File: config.mk
export PLATFORM = ihp-sg13g2
export DESIGN_NAME = rtc_bus_arbiter_flat
export DESIGN_NICKNAME = d
export VERILOG_FILES = /design/src/rtl/rtc_bus_arbiter_if.sv /design/src/rtl/rtc_bus_arbiter.sv /design/src/flat_wrapper.sv
export SDC_FILE = /design/constraint.sdc
export NUM_CORES = 1
export LEC_CHECK = 0
export BUFFER_PORTS_ARGS = -buffer_cell sg13g2_buf_2
export CORE_AREA = 20 20 133 136
export DETAILED_ROUTE_END_ITERATION = 10
export DIE_AREA = 0 0 153 156
export GPL_ROUTABILITY_DRIVEN = 0
export PLACE_DENSITY = 0.67
export SYNTH_ARGS = -nofsm -noshare
export SYNTH_HDL_FRONTEND = slang
export SYNTH_SLANG_ARGS = --single-unit
export TNS_END_PERCENT = 1
File: constraint.sdc
create_clock -name clk -period 1.26 [get_ports clk]
set_input_delay 0.063 -clock clk [delete_from_list [all_inputs] [get_ports clk]]
set_output_delay 0.063 -clock clk [all_outputs]
set_load 0.05 [all_outputs]
File: src/rtl/rtc_bus_arbiter_if.sv
// Requester handshake and RTC pin bundle shared by the field units and the bus arbiter.
// The arbiter connects through the slave modport; the requester/pin side uses master.
interface rtc_bus_arbiter_if #(
  parameter int unsigned N_REQ = 3
);
  logic [N_REQ-1:0]   req;
  logic [N_REQ-1:0]   rw;
  logic [8*N_REQ-1:0] addr;
  logic [8*N_REQ-1:0] wdata;
  logic [N_REQ-1:0]   ack;
  logic [7:0]         rdata;
  logic               busy;
  logic [7:0]         bus_out;
  logic               bus_oe;
  logic [7:0]         bus_in;
  logic               CS;
  logic               RD;
  logic               WR;
  logic               AD;

  modport master (
    output req, rw, addr, wdata, bus_in,
    input  ack, rdata, busy, bus_out, bus_oe, CS, RD, WR, AD
  );

  modport slave (
    input  req, rw, addr, wdata, bus_in,
    output ack, rdata, busy, bus_out, bus_oe, CS, RD, WR, AD
  );
endinterface

File: src/rtl/rtc_bus_arbiter.sv
// Round-robin arbiter for the multiplexed RTC address/data bus: one request at a time runs
// six timed phases (address setup/strobe/hold, data setup/strobe/hold) and then an ack cycle.
module rtc_bus_arbiter #(
  parameter int unsigned N_REQ  = 3,
  parameter int unsigned PH_CYC = 4
) (
  input logic              clk,
  input logic              reset,
  rtc_bus_arbiter_if.slave rtc
);
  localparam int unsigned GW = (N_REQ > 1) ? $clog2(N_REQ) : 1;
  localparam int unsigned CW = (PH_CYC > 1) ? $clog2(PH_CYC) : 1;
  localparam logic [CW-1:0] PhLast   = CW'(PH_CYC - 1);
  localparam logic [GW-1:0] GrantRst = GW'(N_REQ - 1);

  // Timed phases are consecutive so the phase timer can simply step to the next state.
  typedef enum logic [2:0] {
    StIdle, StASet, StAStb, StAHld, StDSet, StDStb, StDHld, StAck
  } state_e;

  state_e            state_q, state_d;
  logic [CW-1:0]     cnt_q, cnt_d;
  logic [GW-1:0]     grant_q, grant_d;
  logic [GW-1:0]     last_q, last_d;
  logic [7:0]        addr_q, addr_d;
  logic [7:0]        wdata_q, wdata_d;
  logic              rw_q, rw_d;
  logic [GW-1:0]     pick;
  logic              found;
  logic              phase_end;

  logic              cs_q, cs_d, rd_q, rd_d, wr_q, wr_d, ad_q, ad_d;
  logic              oe_q, oe_d, busy_q, busy_d;
  logic [7:0]        out_q, out_d;
  logic [7:0]        rdata_q;
  logic [N_REQ-1:0]  ack_q, ack_d;

  function automatic logic [GW-1:0] wrap_idx(input logic [GW-1:0] base, input int unsigned off);
    int unsigned s;
    s = (32'(base) + off) % N_REQ;
    return GW'(s);
  endfunction

  // First requester at or after last_grant+1, wrapping.
  always_comb begin
    pick  = last_q;
    found = 1'b0;
    for (int unsigned i = 1; i <= N_REQ; i++) begin
      if (!found && rtc.req[wrap_idx(last_q, i)]) begin
        found = 1'b1;
        pick  = wrap_idx(last_q, i);
      end
    end
  end

  always_comb begin
    state_d   = state_q;
    cnt_d     = cnt_q;
    grant_d   = grant_q;
    last_d    = last_q;
    addr_d    = addr_q;
    wdata_d   = wdata_q;
    rw_d      = rw_q;
    phase_end = (cnt_q == PhLast);

    unique case (state_q)
      StIdle: begin
        if (found) begin
          state_d = StASet;
          cnt_d   = '0;
          grant_d = pick;
          last_d  = pick;
          addr_d  = rtc.addr[8*pick +: 8];
          wdata_d = rtc.wdata[8*pick +: 8];
          rw_d    = rtc.rw[pick];
        end
      end
      StAck: state_d = StIdle;
      default: begin
        if (phase_end) begin
          cnt_d   = '0;
          state_d = state_e'(state_q + 3'd1);
        end else begin
          cnt_d = cnt_q + 1'b1;
        end
      end
    endcase

    // Outputs are decoded from the next state so every pin comes straight from a flop.
    cs_d   = 1'b1;
    rd_d   = 1'b1;
    wr_d   = 1'b1;
    ad_d   = 1'b1;
    oe_d   = 1'b0;
    out_d  = out_q;
    ack_d  = '0;
    busy_d = (state_d != StIdle);

    unique case (state_d)
      StASet, StAHld: begin
        cs_d  = 1'b0;
        ad_d  = 1'b0;
        oe_d  = 1'b1;
        out_d = addr_d;
      end
      StAStb: begin
        cs_d  = 1'b0;
        ad_d  = 1'b0;
        oe_d  = 1'b1;
        wr_d  = 1'b0;
        out_d = addr_d;
      end
      StDSet, StDHld: begin
        cs_d = 1'b0;
        oe_d = ~rw_d;
        if (!rw_d) out_d = wdata_d;
      end
      StDStb: begin
        cs_d = 1'b0;
        oe_d = ~rw_d;
        if (rw_d) begin
          rd_d = 1'b0;
        end else begin
          wr_d  = 1'b0;
          out_d = wdata_d;
        end
      end
      StAck: ack_d[grant_d] = 1'b1;
      default: ;
    endcase
  end

  always_ff @(posedge clk or negedge reset) begin
    if (!reset) begin
      state_q <= StIdle;
      cnt_q   <= '0;
      grant_q <= '0;
      last_q  <= GrantRst;
      addr_q  <= 8'h00;
      wdata_q <= 8'h00;
      rw_q    <= 1'b0;
      cs_q    <= 1'b1;
      rd_q    <= 1'b1;
      wr_q    <= 1'b1;
      ad_q    <= 1'b1;
      oe_q    <= 1'b0;
      busy_q  <= 1'b0;
      out_q   <= 8'h00;
      ack_q   <= '0;
    end else begin
      state_q <= state_d;
      cnt_q   <= cnt_d;
      grant_q <= grant_d;
      last_q  <= last_d;
      addr_q  <= addr_d;
      wdata_q <= wdata_d;
      rw_q    <= rw_d;
      cs_q    <= cs_d;
      rd_q    <= rd_d;
      wr_q    <= wr_d;
      ad_q    <= ad_d;
      oe_q    <= oe_d;
      busy_q  <= busy_d;
      out_q   <= out_d;
      ack_q   <= ack_d;
    end
  end

  // Read data is taken on the edge that releases RD.
  always_ff @(posedge clk or negedge reset) begin
    if (!reset) begin
      rdata_q <= 8'h00;
    end else if (state_q == StDStb && phase_end && rw_q) begin
      rdata_q <= rtc.bus_in;
    end
  end

  assign rtc.CS      = cs_q;
  assign rtc.RD      = rd_q;
  assign rtc.WR      = wr_q;
  assign rtc.AD      = ad_q;
  assign rtc.bus_oe  = oe_q;
  assign rtc.bus_out = out_q;
  assign rtc.busy    = busy_q;
  assign rtc.ack     = ack_q;
  assign rtc.rdata   = rdata_q;
endmodule
File: src/flat_wrapper.sv
// flat-port wrapper written by rule: the top's interface ports become plain ports
module rtc_bus_arbiter_flat 
#(
  parameter int unsigned N_REQ  = 3,
  parameter int unsigned PH_CYC = 4
)
  (clk, reset, rtc_req, rtc_rw, rtc_addr, rtc_wdata, rtc_bus_in, rtc_ack, rtc_rdata, rtc_busy, rtc_bus_out, rtc_bus_oe, rtc_CS, rtc_RD, rtc_WR, rtc_AD);
  rtc_bus_arbiter_if #(.N_REQ(N_REQ)) rtc_i ();
  input logic clk;
  input logic reset;
  input wire logic [$bits(rtc_i.req)-1:0] rtc_req;
  input wire logic [$bits(rtc_i.rw)-1:0] rtc_rw;
  input wire logic [$bits(rtc_i.addr)-1:0] rtc_addr;
  input wire logic [$bits(rtc_i.wdata)-1:0] rtc_wdata;
  input wire logic [$bits(rtc_i.bus_in)-1:0] rtc_bus_in;
  output wire logic [$bits(rtc_i.ack)-1:0] rtc_ack;
  output wire logic [$bits(rtc_i.rdata)-1:0] rtc_rdata;
  output wire logic [$bits(rtc_i.busy)-1:0] rtc_busy;
  output wire logic [$bits(rtc_i.bus_out)-1:0] rtc_bus_out;
  output wire logic [$bits(rtc_i.bus_oe)-1:0] rtc_bus_oe;
  output wire logic [$bits(rtc_i.CS)-1:0] rtc_CS;
  output wire logic [$bits(rtc_i.RD)-1:0] rtc_RD;
  output wire logic [$bits(rtc_i.WR)-1:0] rtc_WR;
  output wire logic [$bits(rtc_i.AD)-1:0] rtc_AD;
  assign rtc_i.req = rtc_req;
  assign rtc_i.rw = rtc_rw;
  assign rtc_i.addr = rtc_addr;
  assign rtc_i.wdata = rtc_wdata;
  assign rtc_i.bus_in = rtc_bus_in;
  assign rtc_ack = rtc_i.ack;
  assign rtc_rdata = rtc_i.rdata;
  assign rtc_busy = rtc_i.busy;
  assign rtc_bus_out = rtc_i.bus_out;
  assign rtc_bus_oe = rtc_i.bus_oe;
  assign rtc_CS = rtc_i.CS;
  assign rtc_RD = rtc_i.RD;
  assign rtc_WR = rtc_i.WR;
  assign rtc_AD = rtc_i.AD;
  rtc_bus_arbiter #(.N_REQ(N_REQ), .PH_CYC(PH_CYC)) u_core (.clk(clk), .reset(reset), .rtc(rtc_i));
endmodule
; Yosys cells after proc, flatten, opt, wreduce, memory -nomap -nowiden
; Cells that the tools add are included.
[classes]
n_addsub = 5
div_mod_pow = 3
magnitude_cmp = 6
eq_ne = 12
n_shift = 2
n_mux = 40
bitwise = 2
reduce_logical = 16
[ops]
columns = operator, n
row1 = $mod A32 B2 Y32 const B, 3
row2 = $shiftx A24 B6 Y8, 2
row3 = $mux W8, 5
row4 = $eq A3 B3 Y1 const B, 6
row5 = $pmux W8 S2, 1
row6 = $lt A2 B3 Y1 const B, 5
row7 = $mux W1, 15
row8 = $mux W2, 7
row9 = $mux W3, 3
row10 = $bmux W1 S2, 4
row11 = $add A2 B2 Y3 const B, 2
row12 = $eq A3 B2 Y1 const B, 2
row13 = $pmux W3 S2, 1
row14 = $reduce_and A2 Y1, 3
row15 = $reduce_or A3 Y1, 2
row16 = $reduce_or A6 Y1, 1
row17 = $logic_and A1 B1 Y1, 5
row18 = $pmux W1 S2, 2
row19 = $pmux W2 S2, 1
row20 = $add A2 B1 Y3 const B, 1
row21 = $add A3 B1 Y3 const B, 1
row22 = $eq A3 B1 Y1 const B, 1
row23 = $logic_not A3 Y1, 1
row24 = $reduce_bool A3 Y1, 1
row25 = 9 further kinds, 11
[totals]
ff_bits = 51
in_bits = 64
out_inout_bits = 25
word_cells = 102

; Logic depth before layout (Yosys ltp)
; Gate-level depths: netlist of run 1.
[depth]
ltp_word = 18
mapped_depth = 9
ltp_nobuf = 7

; Worst setup path after synthesis of run 1
; Ideal clock, no wire load.
[synth_timing]
path_type = register -> register
start = reg u_core.last_q[0]
end = reg u_core.out_q[0] (netlist: u_core.rtc.bus_out[0])
setup_ps = 123
arrival_time_ps = 1111
slack_ps = 26
path_stages_with_launch = 8
n_path_buf = 1
period_less_slack_ps = 1234
cell_sequence = dfrbpq_1 > nand2b_1 > a221oi_1 > buf_2 > mux2_1 > a221oi_1 > o21ai_1 > mux2_1
[synth_via]
elab_chain_len = 17
word_cells_on_any_way = 47
[synth_lines]
columns = element, line_no
row1 = start: declaration, rtc_bus_arbiter.sv:24  ; logic [GW-1:0] last_q, last_d;
row2 = start signal: assignment, rtc_bus_arbiter.sv:138  ; last_q <= GrantRst;
row3 = start signal: assignment, rtc_bus_arbiter.sv:154  ; last_q <= last_d;
row4 = branches (longest 17 deep; another with $mod A32 B2 Y32), -
row5 = end signal: assignment, rtc_bus_arbiter.sv:164  ; out_q <= out_d;
row6 = end: declaration, rtc_bus_arbiter.sv:34  ; logic [7:0] out_q, out_d;
; Parallel ways; which one is timed is not known. The select of a mux whose other input is x is not followed.
; A chain may end at the register's enable or synchronous reset.

; Final worst setup path of run 1
[layout_timing]
start = reg u_core.last_q[0]
end = reg u_core.wdata_q[6]
[layout_via]
elab_chain_len = 14
word_cells_on_any_way = 25
[layout_lines]
columns = element, line_no
row1 = $add A2 B1 Y3, rtc_bus_arbiter.sv:40  ; s = (32'(base) + off) % N_REQ;
row2 = $mod A32 B2 Y32, rtc_bus_arbiter.sv:40
row3 = $bmux W1 S2, rtc_bus_arbiter.sv:49  ; if (!found && rtc.req[wrap_idx(last_q, i)]) begin
row4 = $mux W1 (implied by the code), rtc_bus_arbiter.sv:49
row5 = $mux W1, rtc_bus_arbiter.sv:49
row6 = $logic_not A1 Y1, rtc_bus_arbiter.sv:49
row7 = $logic_and A1 B1 Y1, rtc_bus_arbiter.sv:49
row8 = $mux W1, rtc_bus_arbiter.sv:49
row9 = $logic_not A1 Y1, rtc_bus_arbiter.sv:49
row10 = $logic_and A1 B1 Y1, rtc_bus_arbiter.sv:49
row11 = $mux W2, rtc_bus_arbiter.sv:49
row12 = $shiftx A24 B6 Y8, rtc_bus_arbiter.sv:74  ; wdata_d = rtc.wdata[8*pick +: 8];
row13 = $mux W8 (*), rtc_bus_arbiter.sv:68  ; if (found) begin
row14 = $mux W8 (*), rtc_bus_arbiter.sv:66  ; unique case (state_q)
row15 = via u_core.wdata_d[6], rtc_bus_arbiter.sv:26  ; logic [7:0] wdata_q, wdata_d;
row16 = end signal: assignment, rtc_bus_arbiter.sv:156  ; wdata_q <= wdata_d;
row17 = end: declaration, rtc_bus_arbiter.sv:26
; The timed path passes the listed nets; every way through them passes the cells marked *. The select of a mux whose other input is x is not followed.

==> summary.txt, run 1 <==
Power
  • Leak pwr: 404 nW
  • Max VDD drop: 22.8 mV
  • PD cells: 1100 nW/um^2

GRT
  • Grt ovf: 0
  • Number of global-route vias before repair: 2668
  • Largest net degree at the start of global routing: 9
  • Global Route Usage Sum: 0.0654
  • First-pass GRT wire length: 17600 um
  • Initial antenna violation count: 0

Die
  • Chip height: 156 um
  • Number of primary I/O pins: 89
  • FP Rows: 29
  • Core footprint: 12400 sq um
  • Starting density of the core: 0.404
  • Die Width: 153 um
  • Well Taps: 0
  • Full die area: 23900 sq um

Yosys
  • Yosys warns: 1
  • Yosys top cell area share: 0.500
  • Yosys top cell by area: dfrbpq_1
  • Synth unique cells: 28
  • Sequential element share of the synthesized area: 0.500
  • Cell Area, Synth: 5000 sq um
  • Mean Syn Cell Area: 17.0 sq um
  • Most used DFF post-synth: dfrbpq_1
  • Syn Nets: 358
  • #FFs+latches synth: 51
  • Gate Count Post-Synth: 294
  • Top cells by area, synth: dfrbpq_1 50%, mux2_1 11%, nand2_1 5.4%

Routing
  • First-pass DRT Iterations: 4
  • DR DRC count: 0
  • Routed WL: 11500 um
  • Avg WL per Cell: 25.6 um
  • Antenna-violating nets left: 0
  • Initial DRC Count: 197
  • Vias per cell: 5.75
  • Via total after detailed routing: 2591

Critical path
  • Critical path class: reg2reg
  • Critical Path AT: 1.41 ns
  • Startpoint Class: register
  • Crit. End Element: register
  • Stages on worst setup path: 8
  • Critical Path RT: 1.38 ns
  • Worst path slowest cell: dfrbpq_2
  • Cell mode on critical path: mux2_1
  • Crit path buf inv count: 2
  • CP Cell Sequence: nand2b_1 > mux2_1 > a22oi_1 > buf_8 > buf_1 > mux2_1 > a221oi_1 > nor2_1
  • Crit Path Max Fanout: 7
  • Crit path largest cell delay: 0.21 ns
  • Crit path max-delay family: multiplexers
  • R2R cell count: 8

Cells and area
  • Area of the multi-input gates: 2220 sq um
  • Area grow syn2layout: 30.0%
  • NumNets Final: 512
  • Fraction of layout cells with a size suffix above 1: 0.315
  • Final-layout fill cell count: 713
  • Ant. Diodes: 0
  • FF/Latch Area: 2500 sq um
  • Final Core Density: 0.526

STA
  • Slew Viols, Final: 0
  • Final worst slack: -0.0306 ns
  • Max-fanout violation count: 0
  • Fmax: 775 MHz
  • Setup-failing EPs final: 4
  • RSZ-0062 raised after global routing: yes
  • Actual slew at the worst max-slew pin: 0.221 ns
  • Hold Violations, Final: 0
  • Worst Skew: 0.00780 ns
  • Period utilization: 1.02
  • Slew HR: 0.912
  • Post-Route Setup TNS: -0.0545 ns
  • Crit path time final: 1.29 ns

Clock network
  • CTS tree: done
  • Clk sinks: 51
  • CTS root buf: buf_4
  • Num CTS Buffers: 9
  • CTS Buffer Depth: 2
  • H-tree Lvls: 3
  • Clock-pin slew on the worst setup and hold paths: 0.05 ns
  • Clock Latency Late Sink: 0.23 ns

Outcome
  • Failing checks: negative setup slack
  • Status: finished, violations left

Worst hold path
  • Hold Crit Depth: 3
  • Hold Path Class: in2reg

Run
  • Max cap viols: 0

Placement
  • Hpwl dp: 9290 um
  • Port Buffers: 88
## where the power goes
part           internal (W)  switching, W
logic               0.00142       0.00180
registers           0.00312      0.000193
clock network      0.000275      0.000345
total               0.00482       0.00233
## flip-flops by register name, summed over array words and instances (netlist names), 2 cells and up
| signal | count |
|---|---|
| u_core.addr_q | 8 |
| u_core.cnt_q | 2 |
| u_core.grant_q | 2 |
| u_core.last_q | 2 |
| u_core.rtc.ack | 3 |
| u_core.rtc.bus_out | 8 |
| u_core.rtc.rdata | 8 |
| u_core.state_q | 3 |
| u_core.wdata_q | 8 |
## cells in the mapped netlist, types with 3 or more instances
cell,count
a221oi_1,14
nand3_1,12
a21o_1,9
and2_1,11
nor2_1,16
buf_1,6
nand2_1,37
o21ai_1,23
a21oi_1,12
mux2_1,30
dfrbpq_1,51
inv_1,24
nor2b_1,4
a22oi_1,11
nand2b_1,8
buf_2,9
nor3_1,3
## repair_timing
action | CTS | global route
setup buffers | 4 | 2
pin swaps | 5 | 10
hold endpoints to repair | 0 | 1
hold buffers | 0 | 1
resized for setup | 6 | 16
endpoints found under the setup margin | 19 | 24
## per-stage QoR
| stage | std cells | instance area [sq um] | setup WS [ns] | total power, W | hold slack, ns |
|---|---|---|---|---|---|
| floorplan | 294 | 5000 | 0.0256 | 0.00541 | 0.160 |
| global placement | 430 | 6200 | -0.00896 | 0.00635 | 0.255 |
| detailed placement | 430 | 6200 | -0.0580 | 0.00642 | 0.257 |
| CTS | 448 | 6420 | -0.0186 | 0.00712 | 0.00811 |
| global route | 451 | 6500 | -0.104 | 0.00758 | 0.00173 |
| finish | 451 | 6500 | -0.0306 | 0.00715 | 0.0217 |
## layout by cell type, fill, tap and decap left out, types with 2 or more instances in the layout
master      n
buf_2     105
nand2_2     4
inv_1      28
nor3_1      3
a22oi_1    11
and4_1      2
o21ai_1    23
and2_2      3
buf_4      13
dfrbpq_1   49
nand2_1    34
nand3_1    12
buf_8       5
and2_1      8
nor2_1     16
a21o_1      9
buf_1      46
nand2b_1    7
dfrbpq_2    2
a221oi_1   14
mux2_1     30
a21oi_2     3
nor2b_1     3
nor3_2      2
a21oi_1     9
## per-layer routing
metal / GRT usage / part of all wire / routed length [um] / vias up
Metal4: 0.00136 / 0.016 / 185 / 0
Metal2: 0.161 / 0.52 / 5990 / 1184
Metal1: - / - / - / 1374
Metal3: 0.107 / 0.47 / 5380 / 33
Metal5: 0 / 0 / 0 / -
## worst min-delay path, cell delays in order
cell,delay [ns]
buf_2,0.05
a22oi_1,0.05
nand2_1,0.04
## cells by family (layout without fill, tap and decap cells)
group                  after synthesis  after routing  synth area share
XOR/XNOR                             1              1           0.00290
AND/OR/NAND/NOR                    100            100             0.173
multiplexers                        30             30             0.109
AO/OA/AOI/OAI                       69             69             0.151
buffers and inverters               43            200            0.0650
flip-flops                          51             51             0.500
## layout make-up
cell class,instances,area share
timing repair buffer,161,0.227
inverter,25,0.0220
clock buffer,9,0.0201
clock inverter,5,0.00419
sequential,51,0.385
multi-input combinational,200,0.341
## final timing paths
check / from / to / slack [ns]
min in group asynchronous: reset / u_core.last_q[0] / 0.07
min: rtc_wdata[17] / u_core.wdata_q[1] / 0.02
max reg2reg: u_core.last_q[0] / u_core.wdata_q[6] / -0.03
max in group asynchronous: reset / u_core.rtc.bus_out[4] / 0.80
max: u_core.last_q[0] / u_core.wdata_q[6] / -0.03
min reg2reg: u_core.grant_q[0] / u_core.rtc.ack[1] / 0.28
(Power assumes the default switching activity.)
==> run 2: changes to the inputs <==
--- a/config.mk
+++ b/config.mk
@@ -5,12 +5,12 @@
 export SDC_FILE = /design/constraint.sdc
 export NUM_CORES = 1
 export LEC_CHECK = 0
+export ABC_AREA = 1
 export BUFFER_PORTS_ARGS = -buffer_cell sg13g2_buf_2
-export CORE_AREA = 20 20 133 136
+export CORE_AREA = 20 20 137 140
 export DETAILED_ROUTE_END_ITERATION = 10
-export DIE_AREA = 0 0 153 156
-export GPL_ROUTABILITY_DRIVEN = 0
-export PLACE_DENSITY = 0.67
+export DIE_AREA = 0 0 157 160
+export PLACE_DENSITY = 0.65
 export SYNTH_ARGS = -nofsm -noshare
 export SYNTH_HDL_FRONTEND = slang
 export SYNTH_SLANG_ARGS = --single-unit
==> run 2 against run 1 <==
- the flow still finishes with violations (negative setup slack)
- final cell count grew 27%
- highest routed layer unchanged
- clock-buffer cell count is the same
- synthesized cell count grew 28%
==> summary.txt, run 2 <==
Clock network
  • Clk sinks: 51
  • CTS tree: done
  • Clock-pin slew on the worst setup and hold paths: 0.05 ns
  • CTS Buffer Depth: 2
  • H-tree Lvls: 3
  • CTS root buf: buf_4
  • Clock Latency Late Sink: 0.24 ns
  • CTS hold repair buffers: 0
  • Num CTS Buffers: 9

Critical path
  • Critical Path AT: 1.85 ns
  • R2R setup slack: -0.47 ns
  • Crit Path Max Fanout: 7
  • Critical R2R Launch: u_core.last_q[0]
  • Reg2reg end: u_core.rtc.bus_out[1]
  • Critical Path RT: 1.38 ns
  • R2R cell count: 18
  • CP startpoint: u_core.last_q[0]
  • Critical path class: reg2reg
  • Crit. End Element: register
  • Startpoint Class: register

Worst hold path
  • Hold Path Class: in2reg
  • Hold endpoint: u_core.rtc.rdata[7]
  • Hold Path Origin: rtc_bus_in[7]
  • Hold Crit Depth: 2

GRT
  • Global Route Usage Sum: 0.0695
  • Grt ovf: 0
  • Largest net degree at the start of global routing: 9
  • First-pass GRT wire length: 19700 um
  • Initial antenna violation count: 0
  • Number of global-route vias before repair: 3134

Yosys
  • Top-count cell post-synth: nand2_1
  • Syn Nets: 439
  • Most used DFF post-synth: dfrbpq_1
  • Mean Syn Cell Area: 14.2 sq um
  • Sequential element share of the synthesized area: 0.469
  • Synth unique cells: 27
  • Cell Area, Synth: 5330 sq um
  • Yosys top cell area share: 0.469
  • Gate Count Post-Synth: 375
  • Top cells by area, synth: dfrbpq_1 47%, nand2_1 12%, nor2_1 7.2%
  • Yosys top cell by area: dfrbpq_1
  • #FFs+latches synth: 51
  • Top cells by count, synth: 88 x nand2_1, 53 x nor2_1, 51 x dfrbpq_1
  • Yosys warns: 1

Placement
  • Hpwl dp: 10400 um
  • Area after DPL: 6810 sq um
  • Pre-CTS setup slack: -0.531 ns
  • Port Buffers: 88
  • Final GP Congestion: 0.587

Outcome
  • Status: finished, violations left
  • Failing checks: negative setup slack

Cells and area
  • Fraction of layout cells with a size suffix above 1: 0.293
  • Most frequent cells in the layout: 111 x buf_2, 79 x buf_1, 72 x nand2_1
  • Area grow syn2layout: 33.7%
  • Ant. Diodes: 0
  • Fin area: 7130 sq um
  • Final Core Density: 0.522
  • Commonest non-fill, non-tap cell in the layout: buf_2
  • NumNets Final: 634

STA
  • Setup-failing EPs final: 36
  • Slew Viols, Final: 0
  • Period utilization: 1.37
  • Hold Violations, Final: 0
  • Crit path time final: 1.73 ns
  • Worst Skew: 0.00634 ns
  • RSZ-0062 raised after global routing: yes
  • Actual slew at the worst max-slew pin: 0.212 ns
  • Final worst slack: -0.469 ns
  • Slew HR: 0.916
  • Hold_ws: 0.0241 ns
  • Max-fanout violation count: 0
  • Fmax: 578 MHz

Routing
  • Via total after detailed routing: 3007
  • Vias per cell: 5.25
  • Antenna-violating nets left: 0
  • First-pass DRT Iterations: 4
  • Routed WL: 12600 um
  • Initial DRC Count: 97
  • DR DRC count: 0
  • Avg WL per Cell: 22.0 um

Die
  • Die Width: 157 um
  • Full die area: 25100 sq um
  • Starting density of the core: 0.390
  • Chip height: 160 um
  • FP Rows: 31
  • Core footprint: 13700 sq um
  • Well Taps: 0
  • Number of primary I/O pins: 89

Run
  • Max cap viols: 0
==> run 2: cell types whose count changed after synthesis, moves of 7 or more <==
cell      previous run  this run
a221oi_1            14         0
a22oi_1             11         0
nand3b_1             1        17
nand2b_1             8        25
buf_2                9         2
nand2_1             37        88
mux2_1              30         8
nand3_1             12        29
nor2_1              16        53
o21ai_1             23         7
a21o_1               9         1
==> run 2: final cells by class <==
| type | count | area (sq um) |
|---|---|---|
| inverter | 30 | 180 |
| timing repair buffer | 196 | 1710 |
| sequential | 51 | 2500 |
| clock inverter | 5 | 27.2 |
| clock buffer | 9 | 131 |
| multi-input combinational | 282 | 2580 |
| fill | 837 | 6540 |
==> run 2: per-layer routing <==
layer   GRT usage  part of all wire  wire (um)
Metal2      0.164              0.50       6330
Metal3      0.117              0.47       5870
Metal4    0.00251             0.032        397
Metal5          0                 0          0
==> run 2: stage by stage <==
step                      std cells  TNS (ns)
after floorplan                 375     -7.04
after CTS                       573    -10.81
final                           573    -12.06
after global placement          552    -11.58
after global routing            573    -17.59
after detailed placement        552    -13.16
==> run 2: how the worst max path moves through the flow <==
| stage | end | cells after the start |
|---|---|---|
| global placement | u_core.rtc.bus_out[5] | 17 |
| floorplan | u_core.rtc.bus_out[3] | 17 |
| finish | u_core.rtc.bus_out[1] | 18 |
| detailed placement | u_core.rtc.bus_out[5] | 17 |
| global route | u_core.rtc.bus_out[2] | 16 |
| CTS | u_core.rtc.bus_out[1] | 18 |
==> run 2: repair_timing <==
action,in CTS,in global routing
setup buffers,7,0
gates resized for setup,36,1
setup endpoints to repair,37,37
pin swaps,10,0
==> run 2: critical path: stages, from the launching register on <==
cell and delay (ns):
dfrbpq_2 0.23, buf_8 0.09, nand2_2 0.10, nor2_2 0.07, nor2_1 0.06, nand2_2 0.04
nand3_1 0.13, inv_1 0.09, nand2_1 0.06, nor2b_2 0.10, nor2_1 0.06, buf_2 0.12
buf_2 0.10, nand3b_1 0.10, nand2_1 0.06, nand2_1 0.05, nand2_1 0.06, nand2_2 0.06
nand2_2 0.03
==> run 2: kinds of logic after synthesis <==
kind of cell	share of synthesized area
mux	0.0272
buf+inv	0.0650
xor+xnor	0.00544
flops	0.469
simple gates	0.390
compound gates	0.0442
Power of run 2 is left out: the tool's default activity adds up to more than one toggle a clock period on the data nets, which glitch-free logic cannot reach.
==> run 3: changes to the inputs <==
--- a/config.mk
+++ b/config.mk
@@ -8,9 +8,9 @@
 export ABC_AREA = 1
 export BUFFER_PORTS_ARGS = -buffer_cell sg13g2_buf_2
 export CORE_AREA = 20 20 137 140
+export CTS_BUF_LIST = sg13g2_buf_8
 export DETAILED_ROUTE_END_ITERATION = 10
 export DIE_AREA = 0 0 157 160
-export PLACE_DENSITY = 0.65
 export SYNTH_ARGS = -nofsm -noshare
 export SYNTH_HDL_FRONTEND = slang
 export SYNTH_SLANG_ARGS = --single-unit
==> constraint.sdc (replaced) <==
create_clock -name clk -period 2.2 [get_ports clk]
set_input_delay 0.11 -clock clk [delete_from_list [all_inputs] [get_ports clk]]
set_output_delay 0.11 -clock clk [all_outputs]
set_load 0.05 [all_outputs]
==> run 3 against run 2 <==
- the flow now finishes without violations
- design area decreased by 9.6%
- clock-buffer cell count unchanged
- final cell count decreased by 13%
- clock skew decreased by 0.0034 ns
- via count decreased by 8.3%
- die area unchanged
- hold slack improved by 0.11 ns
- critical endpoint is now u_core.rtc.bus_out[6]
==> summary.txt, run 3 (synthesis gave the netlist of run 2 again) <==
Critical path
  • Crit. End Element: register
  • R2R setup slack: 0.20 ns
  • Crit path largest cell delay: 0.26 ns
  • Crit path buf inv count: 4
  • Crit path max-delay family: simple AND/OR/NAND/NOR gates
  • Critical Path RT: 2.26 ns
  • Startpoint Class: register
  • Reg2reg end: u_core.rtc.bus_out[6]
  • Critical R2R Launch: u_core.last_q[0]
  • Cell mode on critical path: nand2_1
  • R2R cell count: 18
  • Critical Path AT: 2.06 ns
  • CP Cell Sequence: buf_1 > nor2_1 > nand2_1 > nand2_1 > nor2_2 > nand3_1 > buf_1 > nand3_1 > nand2_2 > buf_2 > buf_1 > nand2b_1 > nand3_1 > nand2_1 > nand3_1 > nand2_1 > nand2_1 > nand2_1
  • Crit Path Max Fanout: 8
  • Critical path class: reg2reg
  • Worst path slowest cell: dfrbpq_1

Die
  • Number of primary I/O pins: 89
  • Core footprint: 13700 sq um
  • Well Taps: 0
  • FP Rows: 31
  • Die Width: 157 um
  • Full die area: 25100 sq um
  • Chip height: 160 um
  • Starting density of the core: 0.390

Run
  • Max cap viols: 0

STA
  • Crit path time final: 2.00 ns
  • Worst Skew: 0.00292 ns
  • Slew HR: 0.759
  • Max-fanout violation count: 0
  • Period utilization: 0.909
  • Setup-failing EPs final: 0
  • Slew Viols, Final: 0
  • Actual slew at the worst max-slew pin: 0.604 ns
  • Hold Violations, Final: 0
  • Fmax: 500 MHz
  • Post-Route Setup TNS: 0 ns

Routing
  • First-pass DRT Iterations: 4
  • Antenna-violating nets left: 0
  • Avg WL per Cell: 24.1 um
  • Routed WL: 12000 um
  • DR DRC count: 0
  • Metal4 WL: 362 um
  • Vias per cell: 5.54
  • Metal2 Wirelength: 6050 um
  • Via total after detailed routing: 2758
  • Initial DRC Count: 100
  • Metal3 wire len: 5580 um

Cells and area
  • Commonest non-fill, non-tap cell in the layout: buf_2
  • Most frequent cells in the layout: 90 x buf_2, 88 x nand2_1, 52 x nor2_1
  • Ant. Diodes: 0
  • Area grow syn2layout: 20.9%
  • Final-layout fill cell count: 877
  • Fraction of layout cells with a size suffix above 1: 0.233
  • NumNets Final: 559
  • Fin cells: 498

Clock network
  • Num CTS Buffers: 9
  • H-tree Lvls: 3
  • Clock-pin slew on the worst setup and hold paths: 0.03 ns
  • CTS root buf: buf_8
  • CTS hold repair buffers: 0
  • CTS tree: done
  • Clock Latency Late Sink: 0.17 ns
  • Clk sinks: 51
  • CTS Buffer Depth: 2

GRT
  • Largest net degree at the start of global routing: 9
  • Number of global-route vias before repair: 2839
  • Global Route Usage Sum: 0.0654
  • Initial antenna violation count: 0
  • Grt ovf: 0
  • First-pass GRT wire length: 18400 um

Worst hold path
  • Hold Path Class: in2reg
  • Hold Path Origin: rtc_bus_in[7]
  • Hold Crit Depth: 2
  • Hold endpoint: u_core.rtc.rdata[7]

Placement
  • Final GP Congestion: 0.583
  • Hpwl dp: 9850 um
  • Port Buffers: 88
  • Cells after DPL: 478

Outcome
  • Status: finished clean
run 3: worst reg2reg max path, stage delays in order (launching register included):
cell and delay, ns:
dfrbpq_1 0.26, buf_1 0.13, nor2_1 0.07, nand2_1 0.04, nand2_1 0.06, nor2_2 0.13, nand3_1 0.15, buf_1 0.11
nand3_1 0.09, nand2_2 0.12, buf_2 0.14, buf_1 0.15, nand2b_1 0.07, nand3_1 0.10, nand2_1 0.08, nand3_1 0.07
nand2_1 0.05, nand2_1 0.05, nand2_1 0.03
run 3: through the flow:
step / utilization / setup slack, ns / hold slack [ns] / instance area, sq um
2_1_floorplan: - / 0.617 / 0.207 / 5330
3_3_place_gp: 0.451 / 0.178 / 0.275 / 6160
3_5_place_dp: 0.451 / 0.0981 / 0.276 / 6160
4_1_cts: 0.468 / 0.0796 / 0.120 / 6400
5_1_grt: 0.472 / -0.0145 / 0.131 / 6450
6_report: 0.472 / 0.200 / 0.133 / 6450
run 3: how the worst max path moves through the flow:
| stage | from | endpoint | cells past startpoint |
|---|---|---|---|
| after floorplan | u_core.last_q[1] | u_core.rtc.bus_out[4] | 16 |
| after global placement | u_core.last_q[0] | u_core.rtc.bus_out[6] | 17 |
| after detailed placement | u_core.last_q[0] | u_core.rtc.bus_out[0] | 18 |
| after CTS | u_core.last_q[0] | u_core.rtc.bus_out[0] | 18 |
| after global routing | u_core.last_q[0] | u_core.rtc.bus_out[2] | 18 |
| final | u_core.last_q[0] | u_core.rtc.bus_out[6] | 18 |
run 3: layer usage:
layer,track usage,share of wire
Metal4,0,0.030
Metal3,0.109,0.47
Metal2,0.156,0.50
Metal5,0,0
run 3: cell type report:
cell class | instances | area, sq um | area share
Inverter | 30 | 176 | 0.0273
Multi-Input combinational cell | 282 | 2490 | 0.386
Timing Repair Buffer | 121 | 1040 | 0.162
Clock buffer | 9 | 212 | 0.0329
Clock inverter | 5 | 27.2 | 0.00422
Sequential cell | 51 | 2500 | 0.388
run 3: repair_timing:
action / CTS / global route
endpoints found under the setup margin: 0 / 9
resized for setup: 0 / 2
setup buffers: 0 / 6
Power of run 3 is left out for the same reason.
